--- src/rtl/rotor_stepper.sv ---
// Enigma-style rotor position stepper: advances right/middle/left positions once per accepted
// keypress (including the middle-rotor double step) and holds them until downstream consumes them.
module rotor_stepper #(
    parameter int NOTCH_R = 21,
    parameter int NOTCH_M = 4,
    parameter int NUM_POS = 26
) (
    input  logic        clk,
    input  logic        rst,
    input  logic        load,
    input  logic [4:0]  init_l,
    input  logic [4:0]  init_m,
    input  logic [4:0]  init_r,
    input  logic        key_valid,
    output logic        key_ready,
    output logic [4:0]  pos_l,
    output logic [4:0]  pos_m,
    output logic [4:0]  pos_r,
    output logic        pos_valid,
    input  logic        pos_ready,
    output logic        load_err,
    output logic [15:0] key_count
);

    // state   | meaning
    // IDLE    | waiting for a keypress, key_ready=1
    // PRESENT | post-step positions held for downstream, pos_valid=1
    typedef enum logic {IDLE = 1'b0, PRESENT = 1'b1} state_t;

    state_t      state_q, state_d;
    logic [4:0]  pos_l_q, pos_l_d;
    logic [4:0]  pos_m_q, pos_m_d;
    logic [4:0]  pos_r_q, pos_r_d;
    logic        load_err_q, load_err_d;
    logic [15:0] key_count_q, key_count_d;
    logic        accept;
    logic        bad_l, bad_m, bad_r;

    // 6-bit sum so that 25+1 is seen as 26 and wraps to 0
    function automatic logic [4:0] step_pos(input logic [4:0] p);
        logic [5:0] s;
        s = {1'b0, p} + 6'd1;
        if (s >= 6'(NUM_POS)) s = 6'd0;
        return s[4:0];
    endfunction

    always_ff @(posedge clk) begin
        if (rst) begin
            state_q     <= IDLE;
            pos_l_q     <= '0;
            pos_m_q     <= '0;
            pos_r_q     <= '0;
            load_err_q  <= 1'b0;
            key_count_q <= '0;
        end else begin
            state_q     <= state_d;
            pos_l_q     <= pos_l_d;
            pos_m_q     <= pos_m_d;
            pos_r_q     <= pos_r_d;
            load_err_q  <= load_err_d;
            key_count_q <= key_count_d;
        end
    end

    always_comb begin
        state_d = state_q;
        if (load) begin
            state_d = IDLE;
        end else begin
            case (state_q)
                IDLE:    if (key_valid) state_d = PRESENT;
                PRESENT: if (pos_ready) state_d = IDLE;
                default: state_d = IDLE;
            endcase
        end
    end

    always_comb begin
        key_ready = (state_q == IDLE);
        pos_valid = (state_q == PRESENT);
    end

    assign accept = (state_q == IDLE) && key_valid && !load;
    assign bad_l  = ({1'b0, init_l} >= 6'(NUM_POS));
    assign bad_m  = ({1'b0, init_m} >= 6'(NUM_POS));
    assign bad_r  = ({1'b0, init_r} >= 6'(NUM_POS));

    // Notch decisions look only at the pre-step positions
    always_comb begin
        pos_l_d     = pos_l_q;
        pos_m_d     = pos_m_q;
        pos_r_d     = pos_r_q;
        load_err_d  = load_err_q;
        key_count_d = key_count_q;
        if (load) begin
            pos_l_d     = bad_l ? 5'd0 : init_l;
            pos_m_d     = bad_m ? 5'd0 : init_m;
            pos_r_d     = bad_r ? 5'd0 : init_r;
            load_err_d  = bad_l || bad_m || bad_r;
            key_count_d = '0;
        end else if (accept) begin
            pos_r_d = step_pos(pos_r_q);
            if ((pos_r_q == 5'(NOTCH_R)) || (pos_m_q == 5'(NOTCH_M)))
                pos_m_d = step_pos(pos_m_q);
            if (pos_m_q == 5'(NOTCH_M))
                pos_l_d = step_pos(pos_l_q);
            key_count_d = key_count_q + 16'd1;
        end
    end

    assign pos_l     = pos_l_q;
    assign pos_m     = pos_m_q;
    assign pos_r     = pos_r_q;
    assign load_err  = load_err_q;
    assign key_count = key_count_q;

endmodule

--- config.mk ---
export PLATFORM = ihp-sg13g2
export DESIGN_NAME = rotor_stepper
export DESIGN_NICKNAME = d
export VERILOG_FILES = /design/src/rtl/rotor_stepper.sv
export SDC_FILE = /design/constraint.sdc
export NUM_CORES = 1
export LEC_CHECK = 0
export BUFFER_PORTS_ARGS = -buffer_cell sg13g2_buf_2
export CAP_MARGIN = 20
export CORE_MARGIN = 20
export CORE_UTILIZATION = 50
export CTS_BUF_LIST = sg13g2_buf_4
export DETAILED_ROUTE_END_ITERATION = 8
export PLACE_DENSITY = 0.82
export SLEW_MARGIN = 0
export SYNTH_ARGS = -nofsm -noshare
export SYNTH_HDL_FRONTEND = slang
export SYNTH_SLANG_ARGS = --single-unit
--- constraint.sdc ---
create_clock -name clk -period 1.3 [get_ports clk]
set_clock_uncertainty 0.2 [all_clocks]
set_input_delay 0.065 -clock clk [delete_from_list [all_inputs] [get_ports clk]]
set_output_delay 0.065 -clock clk [all_outputs]
set_load 0.1 [all_outputs]
==> metrics, run 1 <==
Core Util, Final=around three quarters; H-tree depth=3; period utilization=99.1%; cells after synthesis=236; drt drc=0; synth warn=1; Via Count=roughly 2100; ratio of cells with drive above 1 in the final layout=27.5%; CTS sink cnt=33; Die Span X=roughly 120 µm; ys flop type=dfrbpq_1; DRT iter0 DRCs=roughly 130; Rel. slew slack=a little under 90%; top post-synthesis cells by area=dfrbpq_1, nor2_1, xnor2_1, a21oi_1, o21ai_1; Die ar.=about 16000 µm²; First-pass DRT Iterations=4; CP arrival=1.19 ns; sequential share of the synthesized area=45.1%; Yosys top cell area share=between 40% and 50%; all-layer global routing usage=7.21%; count of different cell masters after synthesis=31; vias in the first global route=2005; max-fanout violation count=0; Routed WL=between 8 and 9 mm; Placed Cells incl. Taps=335; WP data required=between 1 and 1.5 ns; Cell Area, Synth=between 3000 and 4000 µm²; leading area contributor after synthesis=dfrbpq_1; leakage=135 nW; CTS clk-pin slew, worst paths=about 0.04 ns; Final Non-Filler Cells=375; CP Capture Type=flip-flop; synthesized flop and latch total=33; height of the die=roughly 120 µm; worst slew pin tran=0.319 ns; area of the core=approximately 6700 µm²; Layout Nets=slightly below 400; first-pass GRT wire length=12.6 mm; TritonCTS Buffers=9; Cell Rows=21; Routed WL per cell=around 22 µm; Initial Util=a little over half; # IOs=54; P&R area growth vs syn=40.6%; Tmin final=roughly 1.3 ns; grt ovf=0; Inserted Diodes=0; most frequent cells in the layout=buf_2, tiehi, nor2_1; outcome=completed; Syn Area/Cell=about 15 µm²; Root Driver=buf_4; Hold Vio Cnt, Final=0; commonest non-fill, non-tap cell in the layout=buf_2; hpwl dp=5.85 mm; RSZ-0062 raised after global routing=yes; initial antenna violation count=0; VDD IR max=around 3.8 mV; CTS tree=built; Clock Latency Late Sink=0.22 ns; Vias/cell=between 5 and 6; routability cong.=between 0.4 and 0.5; Worst Hold Class=input port to flip-flop; final setup fails=0; Tapcell Cnt=0; pwr dens=between 400 and 500 nW/µm²; post-route ant nets=0; crit path max fanout=7; kind of critical path=flip-flop to flip-flop; Worst setup SP type=flip-flop; Bufs on Longest Clock Path=2; final setup TNS=0 ns; port bufs=53; fin. max-slew vios=0; maxcap violations=0; FMAX=0.776 GHz; largest net degree at the start of global routing=9
## path summary, 6_finish.rpt
kind	start	to	slack, ns	depth (start not counted)
max	key_count[4]$_SDFFE_PP0P_	key_count[13]$_SDFFE_PP0P_	0.01	6
min	load	pos_r[2]$_SDFFE_PP0P_	0.009	5
max reg2reg	key_count[4]$_SDFFE_PP0P_	key_count[13]$_SDFFE_PP0P_	0.01	6
min reg2reg	key_count[15]$_SDFFE_PP0P_	key_count[15]$_SDFFE_PP0P_	0.11	2
## layout make-up
cell class              instances  area [µm²]
repair buffers                 98        1040
clock buffers                   9         131
tie cells                      33         240
clock inverters                 7        38.1
flip-flops and latches         33        1660
fillers                       298        1630
multi-input cells             181        1860
inverters                      14        76.2
## per-stage QoR
step / setup slack (ns) / hold WS [ns] / cell area [µm²] / power, mW
after floorplan: -0.0900 / -0.0222 / 3920 / 1.76
after global placement: 0.0632 / 0.0450 / 4450 / 1.84
after detailed placement: 0.0188 / 0.0333 / 4450 / 1.84
after CTS: 0.00603 / 0.0221 / 4970 / 2.40
after global routing: -0.0446 / 0.0433 / 5030 / 2.49
final: 0.0122 / 0.00893 / 5030 / 2.40
## power breakdown
part	internal, mW	switching (mW)	total, mW
combinational	0.147	0.271	0.418
clock	0.269	0.248	0.518
sequential	1.43	0.0328	1.46
total	1.84	0.553	2.40
## kinds of logic (layout without fill, tap and decap cells)
group | after synthesis | in the layout | synth area share (%)
other cells | 1 | 33 | 0.203
flops | 33 | 33 | 45.1
compound gates | 57 | 57 | 16.3
simple gates | 105 | 105 | 26.0
buf+inv | 21 | 128 | 4.71
xor+xnor | 19 | 19 | 7.70
## cells in the mapped netlist (2+ instances only)
library cell / n
and2_1: 5
o21ai_1: 20
inv_1: 14
nor4_2: 2
nor2b_1: 7
buf_1: 3
dfrbpq_1: 33
a221oi_1: 7
xnor2_1: 14
nand3_1: 6
nand2_1: 18
a21oi_1: 20
nand2b_1: 4
nor2_1: 31
xor2_1: 5
a22oi_1: 5
nand4_1: 3
buf_8: 2
nor3_1: 14
a21o_1: 5
or2_1: 6
nor4_1: 2
nand2b_2: 2
## per-layer routing
layer	routed length, µm	GRT usage, %	up-vias
Metal1	-	-	1078
Metal2	4640	20.7	907
Metal3	3070	9.47	70
Metal4	475	0.181	0
Metal5	0	0	-
## sequential cells by signal, indices dropped and copies added (netlist names)
name       count
pos_l          5
pos_m          5
pos_valid      1
key_count     16
load_err       1
pos_r          5
## timing repair
item,4_1_cts,5_1_grt
endpoints found under the hold margin,19,1
setup buffers,0,1
hold buffers,22,2
endpoints found under the setup margin,0,10
resized for setup,0,5
## worst max-delay path, stage by stage, from the launching register on
cell and delay, ns:
dfrbpq_2 0.21, nand4_1 0.15, or4_1 0.23, buf_8 0.11
nor4_2 0.11, xnor2_1 0.12, nor2_1 0.05
Note: power is estimated with default switching activity, not from simulation.
==> inputs of run 2 (changes only) <==
--- a/config.mk
+++ b/config.mk
@@ -11,6 +11,7 @@
 export CORE_UTILIZATION = 50
 export CTS_BUF_LIST = sg13g2_buf_4
 export DETAILED_ROUTE_END_ITERATION = 8
+export MAX_ROUTING_LAYER = Metal4
 export PLACE_DENSITY = 0.82
 export SLEW_MARGIN = 0
 export SYNTH_ARGS = -nofsm -noshare
==> constraint.sdc (replaced) <==
create_clock -name clk -period 1.3 [get_ports clk]
set_clock_uncertainty 0.2 [all_clocks]
set_input_delay 0.26 -clock clk [delete_from_list [all_inputs] [get_ports clk]]
set_output_delay 0.26 -clock clk [all_outputs]
set_load 0.1 [all_outputs]
==> metrics, run 2 (synthesis gave the netlist of run 1 again) <==
largest net degree at the start of global routing=9 (unchanged); CP Capture Type=flip-flop (unchanged); CP arrival=1.21 ns (was 1.19 ns); P&R area growth vs syn=34.2% (was 40.6%); Hold Vio Cnt, Final=0 (unchanged); crit path max fanout=8 (was 7); Vias/cell=5.32 (was 5.48); # fillers=327 (was 298); leakage=142 nW (was 135 nW); hold depth=3 (was 5); vias in the first global route=2002 (was 2005); grt ovf=0 (unchanged); max-fanout violation count=0 (unchanged); Clock Latency Late Sink=0.22 ns (about the same); most frequent cells in the layout=buf_2, tiehi, buf_1 (was buf_2, tiehi, nor2_1); Die Span X=125 µm (unchanged); Power Total=2.37 mW (was 2.40 mW); max FFs per register=16 (unchanged); final worst setup slack=-0.00652 ns (was 0.0122 ns); final setup fails=1 (was 0); Worst path max stage delay=0.25 ns (was 0.23 ns); FMAX=0.765 GHz (was 0.776 GHz); drt drc=0 (unchanged); failing checks=setup timing; CTS tree=built (unchanged); period utilization=101% (was 99.1%); Bufs on Longest Clock Path=2 (unchanged); H-tree depth=3 (unchanged); CP endpoint=key_count[13]$_SDFFE_PP0P_ (unchanged); Worst path slowest cell=or4_1 (unchanged); routability cong.=0.611 (was 0.492); WP data required=1.20 ns (about the same); Inserted Diodes=0 (unchanged); Rel. slew slack=91.0% (was 87.3%); height of the die=125 µm (unchanged); Cell Chain, Critical Path=nand4_1 -> or4_1 -> buf_8 -> nor4_2 -> xnor2_1 -> nor2_1 (unchanged); Initial Util=53.7% (unchanged); ratio of cells with drive above 1 in the final layout=29.0% (was 27.5%); Root Driver=buf_4 (unchanged); maxcap violations=0 (unchanged); First-pass DRT Iterations=4 (unchanged); final setup TNS=-0.00652 ns (was 0 ns); CTS sink cnt=33 (unchanged); Via Count=1964 (was 2055); R2R cell count=6 (unchanged); Cell Rows=21 (unchanged); Worst Hold Class=input port to flip-flop (unchanged); outcome=complete, but fails checks (was completed); VDD IR max=5.30 mV (was 3.79 mV); TritonCTS Buffers=9 (unchanged); CTS clk-pin slew, worst paths=0.04 ns (about the same); hpwl dp=6.15 mm (was 5.85 mm); post-route ant nets=0 (unchanged); Tmin final=1.31 ns (was 1.29 ns); first-pass GRT wire length=12.4 mm (was 12.6 mm); hold_ws=0.0375 ns (was 0.00893 ns); DRT iter0 DRCs=105 (was 125); area of the core=6670 µm² (unchanged); Routed WL=7.72 mm (was 8.18 mm); pwr dens=492 nW/µm² (was 476 nW/µm²); fin. max-slew vios=0 (unchanged); Tapcell Cnt=0 (unchanged); Routed WL per cell=20.9 µm (was 21.8 µm); setup slack, reg-to-reg=-0.007 ns (was 0.01 ns); worst slew pin tran=0.226 ns (was 0.319 ns); Reg-to-Reg Start=key_count[5]$_SDFFE_PP0P_ (was key_count[4]$_SDFFE_PP0P_); Die ar.=15500 µm² (unchanged); port bufs=53 (unchanged); RR Endpoint=key_count[13]$_SDFFE_PP0P_ (unchanged); commonest non-fill, non-tap cell in the layout=buf_2 (unchanged); RSZ-0062 raised after global routing=yes (unchanged); Layout Nets=384 (was 390); Core Util, Final=72.1% (was 75.5%); Worst setup SP type=flip-flop (unchanged); # IOs=54 (unchanged); kind of critical path=flip-flop to flip-flop (unchanged); all-layer global routing usage=9.79% (was 7.21%); initial antenna violation count=0 (unchanged); Worst Setup SP=key_count[5]$_SDFFE_PP0P_ (was key_count[4]$_SDFFE_PP0P_)
## run 2: cell types whose count changed in the layout (fill, tap and decap cells not counted), sizes merged
cell         previous run  this run
buf                    84       101
dlygate4sd3            23         0
## run 2: how the worst min path moves through the flow
stage                          startpoint                    endpoint  slack (ns)
3_3_place_gp   key_count[15]$_SDFFE_PP0P_  key_count[15]$_SDFFE_PP0P_        0.11
3_5_place_dp    key_count[9]$_SDFFE_PP0P_   key_count[9]$_SDFFE_PP0P_        0.12
2_1_floorplan                   init_r[2]       pos_r[2]$_SDFFE_PP0P_        0.17
4_1_cts                         init_r[2]       pos_r[2]$_SDFFE_PP0P_        0.03
6_report                        init_r[2]       pos_r[2]$_SDFFE_PP0P_        0.04
5_1_grt                         init_r[2]       pos_r[2]$_SDFFE_PP0P_        0.02
## run 2: cell type report
type	count	area [µm²]	area share [%]
Multi-Input combinational cell	181	1850	38.4
Tie cell	33	240	4.98
Clock inverter	7	38.1	0.792
Clock buffer	9	131	2.72
Sequential cell	33	1660	34.5
Inverter	14	76.2	1.58
Timing Repair Buffer	92	818	17.0
## run 2: critical path: cells and delay by family (launching register included)
| family | cells | cell delay [ns] |
|---|---|---|
| xor gates and xnor gates | 1 | 0.13 |
| buffers and inverters | 1 | 0.11 |
| DFF | 1 | 0.20 |
| and+or+nand+nor | 4 | 0.55 |
## run 2: power by group
group / internal, mW / switching [mW]
sequential: 1.43 / 0.0340
clock: 0.269 / 0.251
combinational: 0.120 / 0.265
total: 1.82 / 0.550
## run 2: timing repair
| item | CTS | global route |
|---|---|---|
| setup buffers | 0 | 7 |
| endpoints found under the setup margin | 2 | 8 |
| hold buffers | 0 | 0 |
| pin swaps | 1 | 6 |
| gates resized for setup | 0 | 6 |
## run 2: metal layers
| layer | track usage, % | wire length (µm) | up-vias |
|---|---|---|---|
| Metal5 | - | 0 | - |
| Metal2 | 19.0 | 4350 | 844 |
| Metal4 | 0.331 | 317 | 0 |
| Metal3 | 10.0 | 3060 | 54 |
| Metal1 | - | - | 1066 |
## run 2: metrics by stage
stage / cell area [µm²] / cells / setup slack (ns)
after floorplan: 3920 / 268 / -0.0900
after global placement: 4550 / 346 / -0.0518
after detailed placement: 4550 / 346 / -0.0612
after CTS: 4710 / 362 / 0.000665
after global routing: 4810 / 369 / -0.0482
final: 4810 / 369 / -0.00652
==> inputs of run 3 (changes only) <==
--- a/config.mk
+++ b/config.mk
@@ -8,11 +8,11 @@
 export BUFFER_PORTS_ARGS = -buffer_cell sg13g2_buf_2
 export CAP_MARGIN = 20
 export CORE_MARGIN = 20
-export CORE_UTILIZATION = 50
+export CORE_UTILIZATION = 40
 export CTS_BUF_LIST = sg13g2_buf_4
 export DETAILED_ROUTE_END_ITERATION = 8
 export MAX_ROUTING_LAYER = Metal4
-export PLACE_DENSITY = 0.82
+export PLACE_DENSITY = 0.68
 export SLEW_MARGIN = 0
 export SYNTH_ARGS = -nofsm -noshare
 export SYNTH_HDL_FRONTEND = slang
==> metrics, run 3 (synthesis gave the netlist of run 1 again) <==
area of the core=8530 µm² (was 6670 µm²); height of the die=135 µm (was 125 µm); Vias/cell=5.24 (was 5.32); Rel. slew slack=91.1% (was 91.0%); Inserted Diodes=0 (unchanged); max-fanout violation count=0 (unchanged); commonest non-fill, non-tap cell in the layout=buf_2 (unchanged); max FFs per register=16 (unchanged); fin. max-slew vios=0 (unchanged); Worst Hold Class=input port to flip-flop (unchanged); largest net degree at the start of global routing=9 (unchanged); DRT iter0 DRCs=71 (was 105); DP Area=4530 µm² (was 4550 µm²); R2R cell count=6 (unchanged); hold depth=2 (was 3); grt ovf=0 (unchanged); initial antenna violation count=0 (unchanged); post-route ant nets=0 (unchanged); hold_sp=rst (was init_r[2]); hpwl dp=6.09 mm (was 6.15 mm); outcome=completed (was complete, but fails checks); TritonCTS Buffers=9 (unchanged); most frequent cells in the layout=buf_2, tiehi, nor2_1 (was buf_2, tiehi, buf_1); First-pass DRT Iterations=4 (unchanged); fin area=4720 µm² (was 4810 µm²); all-layer global routing usage=8.25% (was 9.79%); FMAX=0.796 GHz (was 0.765 GHz); Hold Path End=pos_r[2]$_SDFFE_PP0P_ (unchanged); setup slack, reg-to-reg=0.04 ns (was -0.007 ns); crit path max fanout=8 (unchanged); Tmin final=1.26 ns (was 1.31 ns); CP Capture Type=flip-flop (unchanged); Clock Latency Late Sink=0.22 ns (about the same); pwr dens=501 nW/µm² (was 492 nW/µm²); CP arrival=1.15 ns (was 1.21 ns); Cell Rows=24 (was 21); Hold Vio Cnt, Final=0 (unchanged); Routed WL=7.50 mm (was 7.72 mm); Root Driver=buf_4 (unchanged); worst slew pin tran=0.224 ns (was 0.226 ns); final setup TNS=0 ns (was -0.00652 ns); Layout Nets=376 (was 384); final setup fails=0 (was 1); Routed WL per cell=20.8 µm (was 20.9 µm); CTS sink cnt=33 (unchanged); Core Util, Final=55.3% (was 72.1%); routability cong.=0.624 (was 0.611); Initial Util=42.0% (was 53.7%); Via Count=1893 (was 1964); leakage=260 nW (was 142 nW); period utilization=96.7% (was 101%); ratio of cells with drive above 1 in the final layout=28.3% (was 29.0%); RR Endpoint=key_count[15]$_SDFFE_PP0P_ (was key_count[13]$_SDFFE_PP0P_); WP data required=1.20 ns (about the same); Die Span X=135 µm (was 125 µm); first-pass GRT wire length=11.8 mm (was 12.4 mm); Reg-to-Reg Start=pos_valid$_SDFF_PP0_ (was key_count[5]$_SDFFE_PP0P_); hold_ws=0.0145 ns (was 0.0375 ns); vias in the first global route=1915 (was 2002); Die ar.=18100 µm² (was 15500 µm²); CTS Hold Bufs=0 (unchanged); Worst setup SP type=flip-flop (unchanged); Bufs on Longest Clock Path=2 (unchanged); kind of critical path=flip-flop to flip-flop (unchanged); Tapcell Cnt=0 (unchanged); CTS tree=built (unchanged); RSZ-0062 raised after global routing=yes (unchanged); maxcap violations=0 (unchanged); P&R area growth vs syn=31.8% (was 34.2%); drt drc=0 (unchanged); port bufs=53 (unchanged); VDD IR max=6.85 mV (was 5.30 mV); CTS clk-pin slew, worst paths=0.04 ns (about the same); H-tree depth=3 (unchanged); # IOs=54 (unchanged)
==> run 3: cell count changes in the layout (fill, tap and decap cells not counted), sizes merged <==
cell | before | now
buf | 101 | 93
==> run 3: layout make-up <==
type	count	area, µm²
multi-input cells	181	1830
clock inverters	7	38.1
clock buffers	9	131
flip-flops and latches	33	1660
tie cells	33	240
repair buffers	84	746
inverters	14	76.2
fillers	492	3810
==> run 3: through the flow <==
step / setup WS [ns] / std cells / total power [mW]
finish: 0.0430 / 361 / 2.37
global route: -0.0211 / 361 / 2.46
CTS: 0.0210 / 361 / 2.38
detailed placement: -0.0511 / 345 / 1.85
global placement: -0.0318 / 345 / 1.85
floorplan: -0.0900 / 268 / 1.76
==> run 3: how the worst max path moves through the flow <==
| stage | depth (start not counted) | to | start | slack (ns) |
|---|---|---|---|---|
| floorplan | 6 | key_count[15]$_SDFFE_PP0P_ | key_count[3]$_SDFFE_PP0P_ | -0.09 |
| global placement | 6 | pos_m[3]$_SDFFE_PP0P_ | key_valid | -0.03 |
| detailed placement | 7 | key_count[15]$_SDFFE_PP0P_ | load | -0.05 |
| CTS | 6 | key_count[15]$_SDFFE_PP0P_ | key_count[3]$_SDFFE_PP0P_ | 0.02 |
| global route | 6 | key_count[15]$_SDFFE_PP0P_ | pos_valid$_SDFF_PP0_ | -0.02 |
| finish | 6 | key_count[15]$_SDFFE_PP0P_ | pos_valid$_SDFF_PP0_ | 0.04 |
==> run 3: where the power goes <==
part / internal, mW / switching (mW)
sequential: 1.43 / 0.0381
combinational: 0.117 / 0.259
clock: 0.269 / 0.254
total: 1.81 / 0.551
==> run 3: routing by layer <==
layer	vias up	routed length, µm	GRT usage (%)	part of all wire [%]
Metal1	1051	-	-	-
Metal2	821	4390	15.8	59
Metal3	21	3010	8.77	40
Metal4	0	101	0	1.3
Metal5	-	0	-	0
==> run 3: worst max-delay path: stages, from the launching register on <==
cell and delay, ns:
dfrbpq_2 0.20, nand2b_2 0.12, or4_1 0.22, buf_4 0.11, nor4_2 0.11, xnor2_1 0.11
nor2_1 0.06
==> run 3: repair_timing <==
action	4_1_cts	5_1_grt
setup endpoints to repair	2	5
setup buffers	0	0
endpoints found under the hold margin	0	0
gates cloned	0	0
pin swaps	0	2
resized for setup	2	2
